### src/rtl/button_debouncer.sv
// Push-button conditioner: per channel a two-flop synchroniser, a
// consecutive-sample debounce FSM, a registered level and one-cycle press/release strobes.
module button_debouncer #(
  parameter int unsigned NBTN       = 5,
  parameter int unsigned DEBOUNCE   = 800000,
  parameter int unsigned CNTW       = 24,
  parameter bit          ACTIVE_LOW = 1'b0
) (
  input  logic            clk,
  input  logic            rst,
  input  logic [NBTN-1:0] btn_raw,
  output logic [NBTN-1:0] btn_lvl,
  output logic [NBTN-1:0] btn_dn,
  output logic [NBTN-1:0] btn_up
);

  localparam logic [CNTW-1:0] CNT_LAST = CNTW'(DEBOUNCE - 1);
  localparam logic [CNTW-1:0] CNT_ONE  = CNTW'(1);

  typedef enum logic [1:0] {
    RELEASED    = 2'd0,
    PRESS_CHK   = 2'd1,
    PRESSED     = 2'd2,
    RELEASE_CHK = 2'd3
  } state_t;

  logic [NBTN-1:0] pin;
  logic [NBTN-1:0] sync_meta;
  logic [NBTN-1:0] sync_q;

  // Polarity is normalised before synchronising so reset value 0 means released
  assign pin = btn_raw ^ {NBTN{ACTIVE_LOW}};

  always_ff @(posedge clk or posedge rst) begin
    if (rst) begin
      sync_meta <= '0;
      sync_q    <= '0;
    end else begin
      sync_meta <= pin;
      sync_q    <= sync_meta;
    end
  end

  for (genvar g = 0; g < NBTN; g++) begin : g_ch
    state_t          state_q, state_d;
    logic [CNTW-1:0] cnt_q, cnt_d;
    logic            lvl_q, lvl_d;
    logic            dn_q, dn_d;
    logic            up_q, up_d;
    logic            s;

    assign s = sync_q[g];

    always_ff @(posedge clk or posedge rst) begin
      if (rst) begin
        state_q <= RELEASED;
        cnt_q   <= '0;
        lvl_q   <= 1'b0;
        dn_q    <= 1'b0;
        up_q    <= 1'b0;
      end else begin
        state_q <= state_d;
        cnt_q   <= cnt_d;
        lvl_q   <= lvl_d;
        dn_q    <= dn_d;
        up_q    <= up_d;
      end
    end

    // cnt holds the number of consecutive samples that disagree with the accepted level
    always_comb begin
      state_d = state_q;
      cnt_d   = cnt_q;
      lvl_d   = lvl_q;
      dn_d    = 1'b0;
      up_d    = 1'b0;
      case (state_q)
        RELEASED: begin
          if (s) begin
            state_d = PRESS_CHK;
            cnt_d   = CNT_ONE;
          end else begin
            cnt_d   = '0;
          end
        end
        PRESS_CHK: begin
          if (!s) begin
            state_d = RELEASED;
            cnt_d   = '0;
          end else if (cnt_q == CNT_LAST) begin
            state_d = PRESSED;
            cnt_d   = '0;
            lvl_d   = 1'b1;
            dn_d    = 1'b1;
          end else begin
            cnt_d   = cnt_q + CNT_ONE;
          end
        end
        PRESSED: begin
          if (!s) begin
            state_d = RELEASE_CHK;
            cnt_d   = CNT_ONE;
          end else begin
            cnt_d   = '0;
          end
        end
        RELEASE_CHK: begin
          if (s) begin
            state_d = PRESSED;
            cnt_d   = '0;
          end else if (cnt_q == CNT_LAST) begin
            state_d = RELEASED;
            cnt_d   = '0;
            lvl_d   = 1'b0;
            up_d    = 1'b1;
          end else begin
            cnt_d   = cnt_q + CNT_ONE;
          end
        end
        default: begin
          state_d = RELEASED;
          cnt_d   = '0;
          lvl_d   = 1'b0;
        end
      endcase
    end

    assign btn_lvl[g] = lvl_q;
    assign btn_dn[g]  = dn_q;
    assign btn_up[g]  = up_q;
  end

endmodule

### config.mk
export PLATFORM = ihp-sg13g2
export DESIGN_NAME = button_debouncer
export DESIGN_NICKNAME = d
export VERILOG_FILES = /design/src/rtl/button_debouncer.sv
export SDC_FILE = /design/constraint.sdc
export NUM_CORES = 1
export LEC_CHECK = 0
export BUFFER_PORTS_ARGS = -buffer_cell sg13g2_buf_2
export CORE_MARGIN = 25
export CORE_UTILIZATION = 55
export DETAILED_ROUTE_END_ITERATION = 10
export PLACE_DENSITY_LB_ADDON = 0.15
export SLEW_MARGIN = 0
export SYNTH_ARGS = -nofsm -noshare
export SYNTH_HDL_FRONTEND = slang
export SYNTH_SLANG_ARGS = --single-unit
### constraint.sdc
create_clock -name clk -period 3.2 [get_ports clk]
set_clock_uncertainty 0.05 [all_clocks]
set_input_delay 0.32 -clock clk [delete_from_list [all_inputs] [get_ports clk]]
set_output_delay 0.32 -clock clk [all_outputs]
set_load 0.005 [all_outputs]
==> results.sh, run 1 <==
export IMPL_cts_htree_levels=5
export IMPL_synth_distinct_cells=33
export IMPL_design_core_area_sq_mm=0.0245
export IMPL_wl_metal4_um=312
export IMPL_status="finished with violations"
export IMPL_ys_ff_latch=155
export IMPL_finalNonFillerCells=879
export IMPL_diodes=0
export IMPL_cts_path_max_buffers=3
export IMPL_vdd_drop_max_mv=2.29
export IMPL_violations="fanout limit"
export IMPL_synth_area_per_cell_sq_um=17.1
export IMPL_drtIter0Drc=330
export IMPL_gp_congestion=0.467
export IMPL_nets=883
export IMPL_max_slew_margin_rel=0.881
export IMPL_cts_made_buffers=49
export IMPL_fmax_mhz=668
export IMPL_rr_worst_depth=5
export IMPL_post_cts_setup_buffers=0
export IMPL_worstSetupPathType="flop to flop"
export IMPL_hold_viol=0
export IMPL_cts_root_buf="buf_8"
export IMPL_power_total_uw=4840
export IMPL_netlist_instances=818
export IMPL_wl_metal3_mm=8.31
export IMPL_dp_cells=820
export IMPL_dieArea_sq_mm=0.0438
export IMPL_port_buffers=21
export IMPL_vias=5596
export IMPL_syn_to_final_growth_pct=11.5
export IMPL_cts_sinks=155
export IMPL_ant_nets=0
export IMPL_drv_slew=0
export IMPL_post_cts_resized=0
export IMPL_finalSetupViolCount=0
export IMPL_worstPathArrival_ns=1.69
export IMPL_synth_nets=825
export IMPL_p_leak_uw=0.656
export IMPL_track_usage=0.0633
export IMPL_place_area_sq_mm=0.0140
export IMPL_rsz0062_at_grt="no"
export IMPL_finalCriticalPeriod_ns=1.50
export IMPL_start_util=0.568
export IMPL_rr_startpoint="g_ch[4].cnt_q[0]$_DFF_PP0_"
export IMPL_viasPerCell=6.37
export IMPL_dieWidth_um=209
export IMPL_start_kind="flop"
export IMPL_rows=41
export IMPL_first_pass_iters=6
export IMPL_antenna_found_initial=0
export IMPL_die_h_um=209
export IMPL_final_util=0.634
export IMPL_grt_max_degree=17
export IMPL_ys_warn_count=1
export IMPL_ios=22
export IMPL_r2r_end="g_ch[4].lvl_q$_DFFE_PP0P_"
export IMPL_final_cell_area_sq_mm=0.0156
export IMPL_hold_start="sync_meta[4]$_DFF_PP0_"
export IMPL_nWellTaps=0
export IMPL_tns_ns=0
export IMPL_tightest_slew_ns=0.300
export IMPL_cp_max_fo=6
export IMPL_hp_class="flop to flop"
export IMPL_wl_metal2_mm=11.7
export IMPL_cp_data_required_time_ns=3.39
export IMPL_cts_tree="done"
export IMPL_maxCapViolCount=0
export IMPL_hpwl_mm=14.3
export IMPL_hold_end="sync_q[4]$_DFF_PP0_"
export IMPL_hold_path_depth=0
export IMPL_grt_pass1_vias=5841
export IMPL_insertion_delay_ns=0.37
export IMPL_syn_area_sq_mm=0.0140
export IMPL_grt_pass1_wl_mm=34.6
export IMPL_gr_total_overflow=0
export IMPL_routed_wl_mm=20.3
export IMPL_synth_seq_area_share=0.544
export IMPL_crit_path_end_kind="flop"
export IMPL_r2r_setup_slack_ns=1.70
export IMPL_p_per_area_mw_per_mm2=311
export IMPL_drive_above_1_share=0.0887
export IMPL_drc_errors=0
export IMPL_path_clk_slew_ns=0.03
export IMPL_drv_fanout=1
export IMPL_period_share=0.468
export IMPL_wl_per_cell_um=23.1
-- critical path: stages, from the launching register on --
cell and delay, ns:
dfrbpq_1 0.23, nand4_1 0.25, nor2_1 0.24, nand4_1 0.33, or2_1 0.19, a22oi_1 0.08
-- layer usage --
metal | vias to the layer above | part of all wire | GRT usage
Metal5 | - | 0.000099 | 0
Metal4 | 2 | 0.015 | 0
Metal3 | 57 | 0.41 | 0.0941
Metal2 | 2534 | 0.57 | 0.167
Metal1 | 3003 | - | -
-- area by class of cell --
| class | instances | area, sq um |
|---|---|---|
| Sequential cell | 155 | 7590 |
| Clock buffer | 49 | 1500 |
| Fill cell | 1193 | 8980 |
| Timing Repair Buffer | 74 | 621 |
| Clock inverter | 5 | 27.2 |
| Multi-Input combinational cell | 561 | 5630 |
| Inverter | 35 | 192 |
-- placed cells by master (no fill, tap or decap), drive strengths merged, types with 8 or more instances in the layout --
cell / synthesis / final
nor3: 37 / 37
nand2b: 8 / 8
nand4: 37 / 37
nor2: 115 / 115
and4: 23 / 23
o21ai: 30 / 30
nor4: 19 / 19
xnor2: 37 / 37
nand3: 44 / 44
xor2: 51 / 51
inv: 35 / 40
a21oi: 41 / 41
and2: 14 / 14
nand2: 57 / 57
dfrbpq: 155 / 155
buf: 67 / 118
nor2b: 15 / 15
-- synthesized netlist by cell type (all sizes together) --
master,count,share of area
nand2b,8,0.0052
nor3,37,0.026
o21ai,30,0.020
and2,14,0.0091
nand3,44,0.029
nand3b,7,0.0064
nand2,57,0.030
buf,67,0.039
a22oi,6,0.0047
and3,6,0.0055
or2,7,0.0047
xnor2,37,0.038
dfrbpq,155,0.54
mux2,3,0.0040
nor4,19,0.016
nand4,37,0.029
a21oi,41,0.027
a221oi,1,0.0010
nor2b,15,0.0098
or3,2,0.0018
xor2,51,0.053
and4,23,0.024
or4,1,0.0010
nor2,115,0.060
inv,35,0.014
-- registers in the layout, summed over array words and instances, names as in the netlist --
signal,cells
sync_q,5
g_ch.lvl_q,5
g_ch.cnt_q,120
sync_meta,5
g_ch.dn_q,5
g_ch.state_q,10
g_ch.up_q,5
-- report_power, final --
group	internal (uW)	switching, uW	total [uW]
combinational	19.6	46.4	66.1
clock	1490	642	2130
sequential	2630	11.3	2650
-- per-stage QoR --
stage / setup slack, ns / hold WS [ns]
floorplan: 1.28 / 0.134
global placement: 1.70 / 0.134
detailed placement: 1.66 / 0.134
CTS: 1.70 / 0.141
global route: 1.53 / 0.144
finish: 1.70 / 0.141
-- repair_timing --
item	CTS	global route
setup endpoints to repair	0	0
endpoints found under the hold margin	5	0
hold buffers	5	0
-- kinds of logic after synthesis --
kind of cell,Yosys count,share of synthesized area
simple gates,392,0.256
flops,155,0.544
buf+inv,102,0.0527
xor+xnor,88,0.0915
compound gates,78,0.0519
mux,3,0.00403
-- worst max path at each step --
stage | startpoint | end | slack (ns) | cells past startpoint
after floorplan | rst | g_ch[0].cnt_q[0]$_DFF_PP0_ | 1.28 | 1
after global placement | rst | g_ch[4].cnt_q[7]$_DFF_PP0_ | 1.70 | 6
after detailed placement | rst | g_ch[4].dn_q$_DFF_PP0_ | 1.66 | 6
after CTS | g_ch[4].cnt_q[0]$_DFF_PP0_ | g_ch[4].lvl_q$_DFFE_PP0P_ | 1.70 | 5
after global routing | g_ch[4].cnt_q[0]$_DFF_PP0_ | g_ch[4].lvl_q$_DFFE_PP0P_ | 1.53 | 5
final | g_ch[4].cnt_q[0]$_DFF_PP0_ | g_ch[4].lvl_q$_DFFE_PP0P_ | 1.70 | 5
Note: power is estimated with default switching activity, not from simulation.
==> run 2, diff against run 1 <==
Settings changed: ABC_AREA from default to 1.
Clock period 3.2 ns to 1.45 ns, I/O delays scaled along.
==> results.sh, run 2 <==
export IMPL_status="finished with violations"
export IMPL_violations="fanout limit, setup timing"
export IMPL_drv_fanout=1
export IMPL_start_kind="flop"
export IMPL_drc_errors=0
export IMPL_die_h_um=201
export IMPL_cts_path_max_buffers=3
export IMPL_cts_made_buffers=49
export IMPL_insertion_delay_ns=0.37
export IMPL_fmax_mhz=567
export IMPL_synth_area_per_cell_sq_um=16.5
export IMPL_grt_pass1_wl_mm=35.9
export IMPL_gr_total_overflow=0
export IMPL_place_area_sq_mm=0.0136
export IMPL_setup_slack_ns=-0.314
export IMPL_hpwl_mm=13.9
export IMPL_synthFlopType="dfrbpq_1"
export IMPL_final_cell_area_sq_mm=0.0166
export IMPL_max_slew_margin_rel=0.884
export IMPL_regMostFlops="g_ch.cnt_q"
export IMPL_path_clk_slew_ns=0.03
export IMPL_p_leak_uw=0.471
export IMPL_largestRegisters="g_ch.cnt_q: 120 flops, g_ch.state_q: 10 flops"
export IMPL_worstSetupPathType="flop to flop"
export IMPL_ios=22
export IMPL_ys_warn_count=1
export IMPL_vdd_drop_max_mv=8.14
export IMPL_synth_distinct_cells=24
export IMPL_vias=5834
export IMPL_dieWidth_um=201
export IMPL_cts_htree_levels=5
export IMPL_hold_viol=0
export IMPL_maxCapViolCount=0
export IMPL_largest_reg_flops=120
export IMPL_cp_max_fo=3
export IMPL_start_util=0.565
export IMPL_gp_congestion=0.445
export IMPL_drv_slew=0
export IMPL_p_per_area_mw_per_mm2=649
export IMPL_ant_nets=0
export IMPL_synth_seq_area_share=0.607
export IMPL_cts_tree="done"
export IMPL_syn_to_final_growth_pct=32.5
export IMPL_tns_ns=-8.60
export IMPL_layout_commonest_cell="buf_1"
export IMPL_syn_area_sq_mm=0.0125
export IMPL_tightest_slew_ns=0.291
export IMPL_first_pass_iters=4
export IMPL_ys_ff_latch=155
export IMPL_worstPathArrival_ns=1.96
export IMPL_mostFrequentLayoutCells="183 x buf_1, 145 x dfrbpq_1, 124 x nor2_1"
export IMPL_synth_most_common_cell="nor2_1"
export IMPL_synthTopCellsByArea="dfrbpq_1 61%, nor2_1 9.1%, nor3_1 7.8%, inv_1 4.3%, nand2_1 3.5%"
export IMPL_power_total_uw=10800
export IMPL_cp_data_required_time_ns=1.64
export IMPL_synth_area_leader_cell="dfrbpq_1"
export IMPL_cts_sinks=155
export IMPL_design_core_area_sq_mm=0.0221
export IMPL_nWellTaps=0
export IMPL_final_util=0.749
export IMPL_viasPerCell=5.62
export IMPL_wl_per_cell_um=20.8
export IMPL_finalCriticalPeriod_ns=1.76
export IMPL_nets=1041
export IMPL_synth_nets=763
export IMPL_num_fill_cells=929
export IMPL_drtIter0Drc=343
export IMPL_port_buffers=21
export IMPL_hp_class="input pin to asynchronous set/reset pin"
export IMPL_antenna_found_initial=0
export IMPL_finalSetupViolCount=45
export IMPL_netlist_top_cells_count="157 x nor2_1, 155 x dfrbpq_1, 108 x nor3_1"
export IMPL_routed_wl_mm=21.6
export IMPL_crit_path_end_kind="flop"
export IMPL_cts_root_buf="buf_8"
export IMPL_rows=39
export IMPL_period_share=1.22
export IMPL_fin_hold_ws_ns=0.0919
export IMPL_grt_max_degree=17
export IMPL_diodes=0
export IMPL_dieArea_sq_mm=0.0403
export IMPL_synth_top_cell_area_share=0.607
export IMPL_drive_above_1_share=0.274
export IMPL_netlist_instances=756
export IMPL_track_usage=0.0745
export IMPL_grt_pass1_vias=6146
export IMPL_rsz0062_at_grt="yes"
-- run 2: metrics by stage --
| stage | worst slack [ns] | std cells |
|---|---|---|
| floorplan | -0.346 | 756 |
| global placement | -0.186 | 890 |
| detailed placement | -0.278 | 890 |
| CTS | -0.255 | 1062 |
| global route | -0.490 | 1038 |
| finish | -0.314 | 1038 |
-- run 2: power breakdown --
part / total, uW / switching (uW) / internal [uW]
Sequential: 5840 / 17.9 / 5820
Combinational: 194 / 134 / 60.1
Clock: 4720 / 1440 / 3280
Total: 10800 / 1590 / 9170
-- run 2: cell type report --
class | instances | area, sq um | area share
clock inverter | 5 | 27.2 | 0.00164
sequential | 155 | 7610 | 0.459
inverter | 99 | 637 | 0.0384
multi-input combinational | 481 | 4710 | 0.284
timing repair buffer | 248 | 2080 | 0.126
clock buffer | 50 | 1510 | 0.0912
-- run 2: repair_timing --
item | 4_1_cts | 5_1_grt
hold buffers | 5 | 0
endpoints found under the hold margin | 5 | 0
endpoints found under the setup margin | 40 | 85
pin swaps | 21 | 42
gates cloned | 0 | 0
setup buffers | 115 | 53
gates resized for setup | 60 | 121
-- run 2: critical path, stage by stage, from the launching register on --
cell and delay [ns]:
dfrbpq_2 0.19, nand2_2 0.07, nor3_2 0.09, nand4_1 0.16
nor3_2 0.11, nand4_1 0.18, nor3_2 0.14, nand4_1 0.15
buf_4 0.12, nor3_2 0.12, nand3_1 0.13, nand2b_1 0.06
nor2b_1 0.09
-- run 2: path summary, 6_finish.rpt --
kind | startpoint | to | slack, ns | cells after the start
max | g_ch[3].cnt_q[1]$_DFF_PP0_ | g_ch[3].cnt_q[23]$_DFF_PP0_ | -0.31 | 12
min | rst | g_ch[2].lvl_q$_DFFE_PP0P_ | 0.09 | 3
max reg2reg | g_ch[3].cnt_q[1]$_DFF_PP0_ | g_ch[3].cnt_q[23]$_DFF_PP0_ | -0.31 | 12
min reg2reg | sync_meta[0]$_DFF_PP0_ | sync_q[0]$_DFF_PP0_ | 0.14 | 0
max in group asynchronous | rst | g_ch[2].state_q[1]$_DFFE_PP0P_ | 0.94 | 4
min in group clk | sync_meta[0]$_DFF_PP0_ | sync_q[0]$_DFF_PP0_ | 0.14 | 0
-- run 2: cell families after synthesis --
family / after synthesis / share of synthesized area
buffers and inverters: 120 / 0.0563
AND/OR/NAND/NOR: 456 / 0.318
XOR/XNOR: 1 / 0.00116
AO/OA/AOI/OAI: 24 / 0.0177
flip-flops: 155 / 0.607
-- run 2: per-layer routing --
layer	vias to the layer above	part of all wire	track usage	wire [um]
Metal1	3132	-	-	-
Metal2	2605	0.60	0.207	13000
Metal3	97	0.37	0.103	8070
Metal4	0	0.028	0.000443	609
Metal5	-	0	0	0
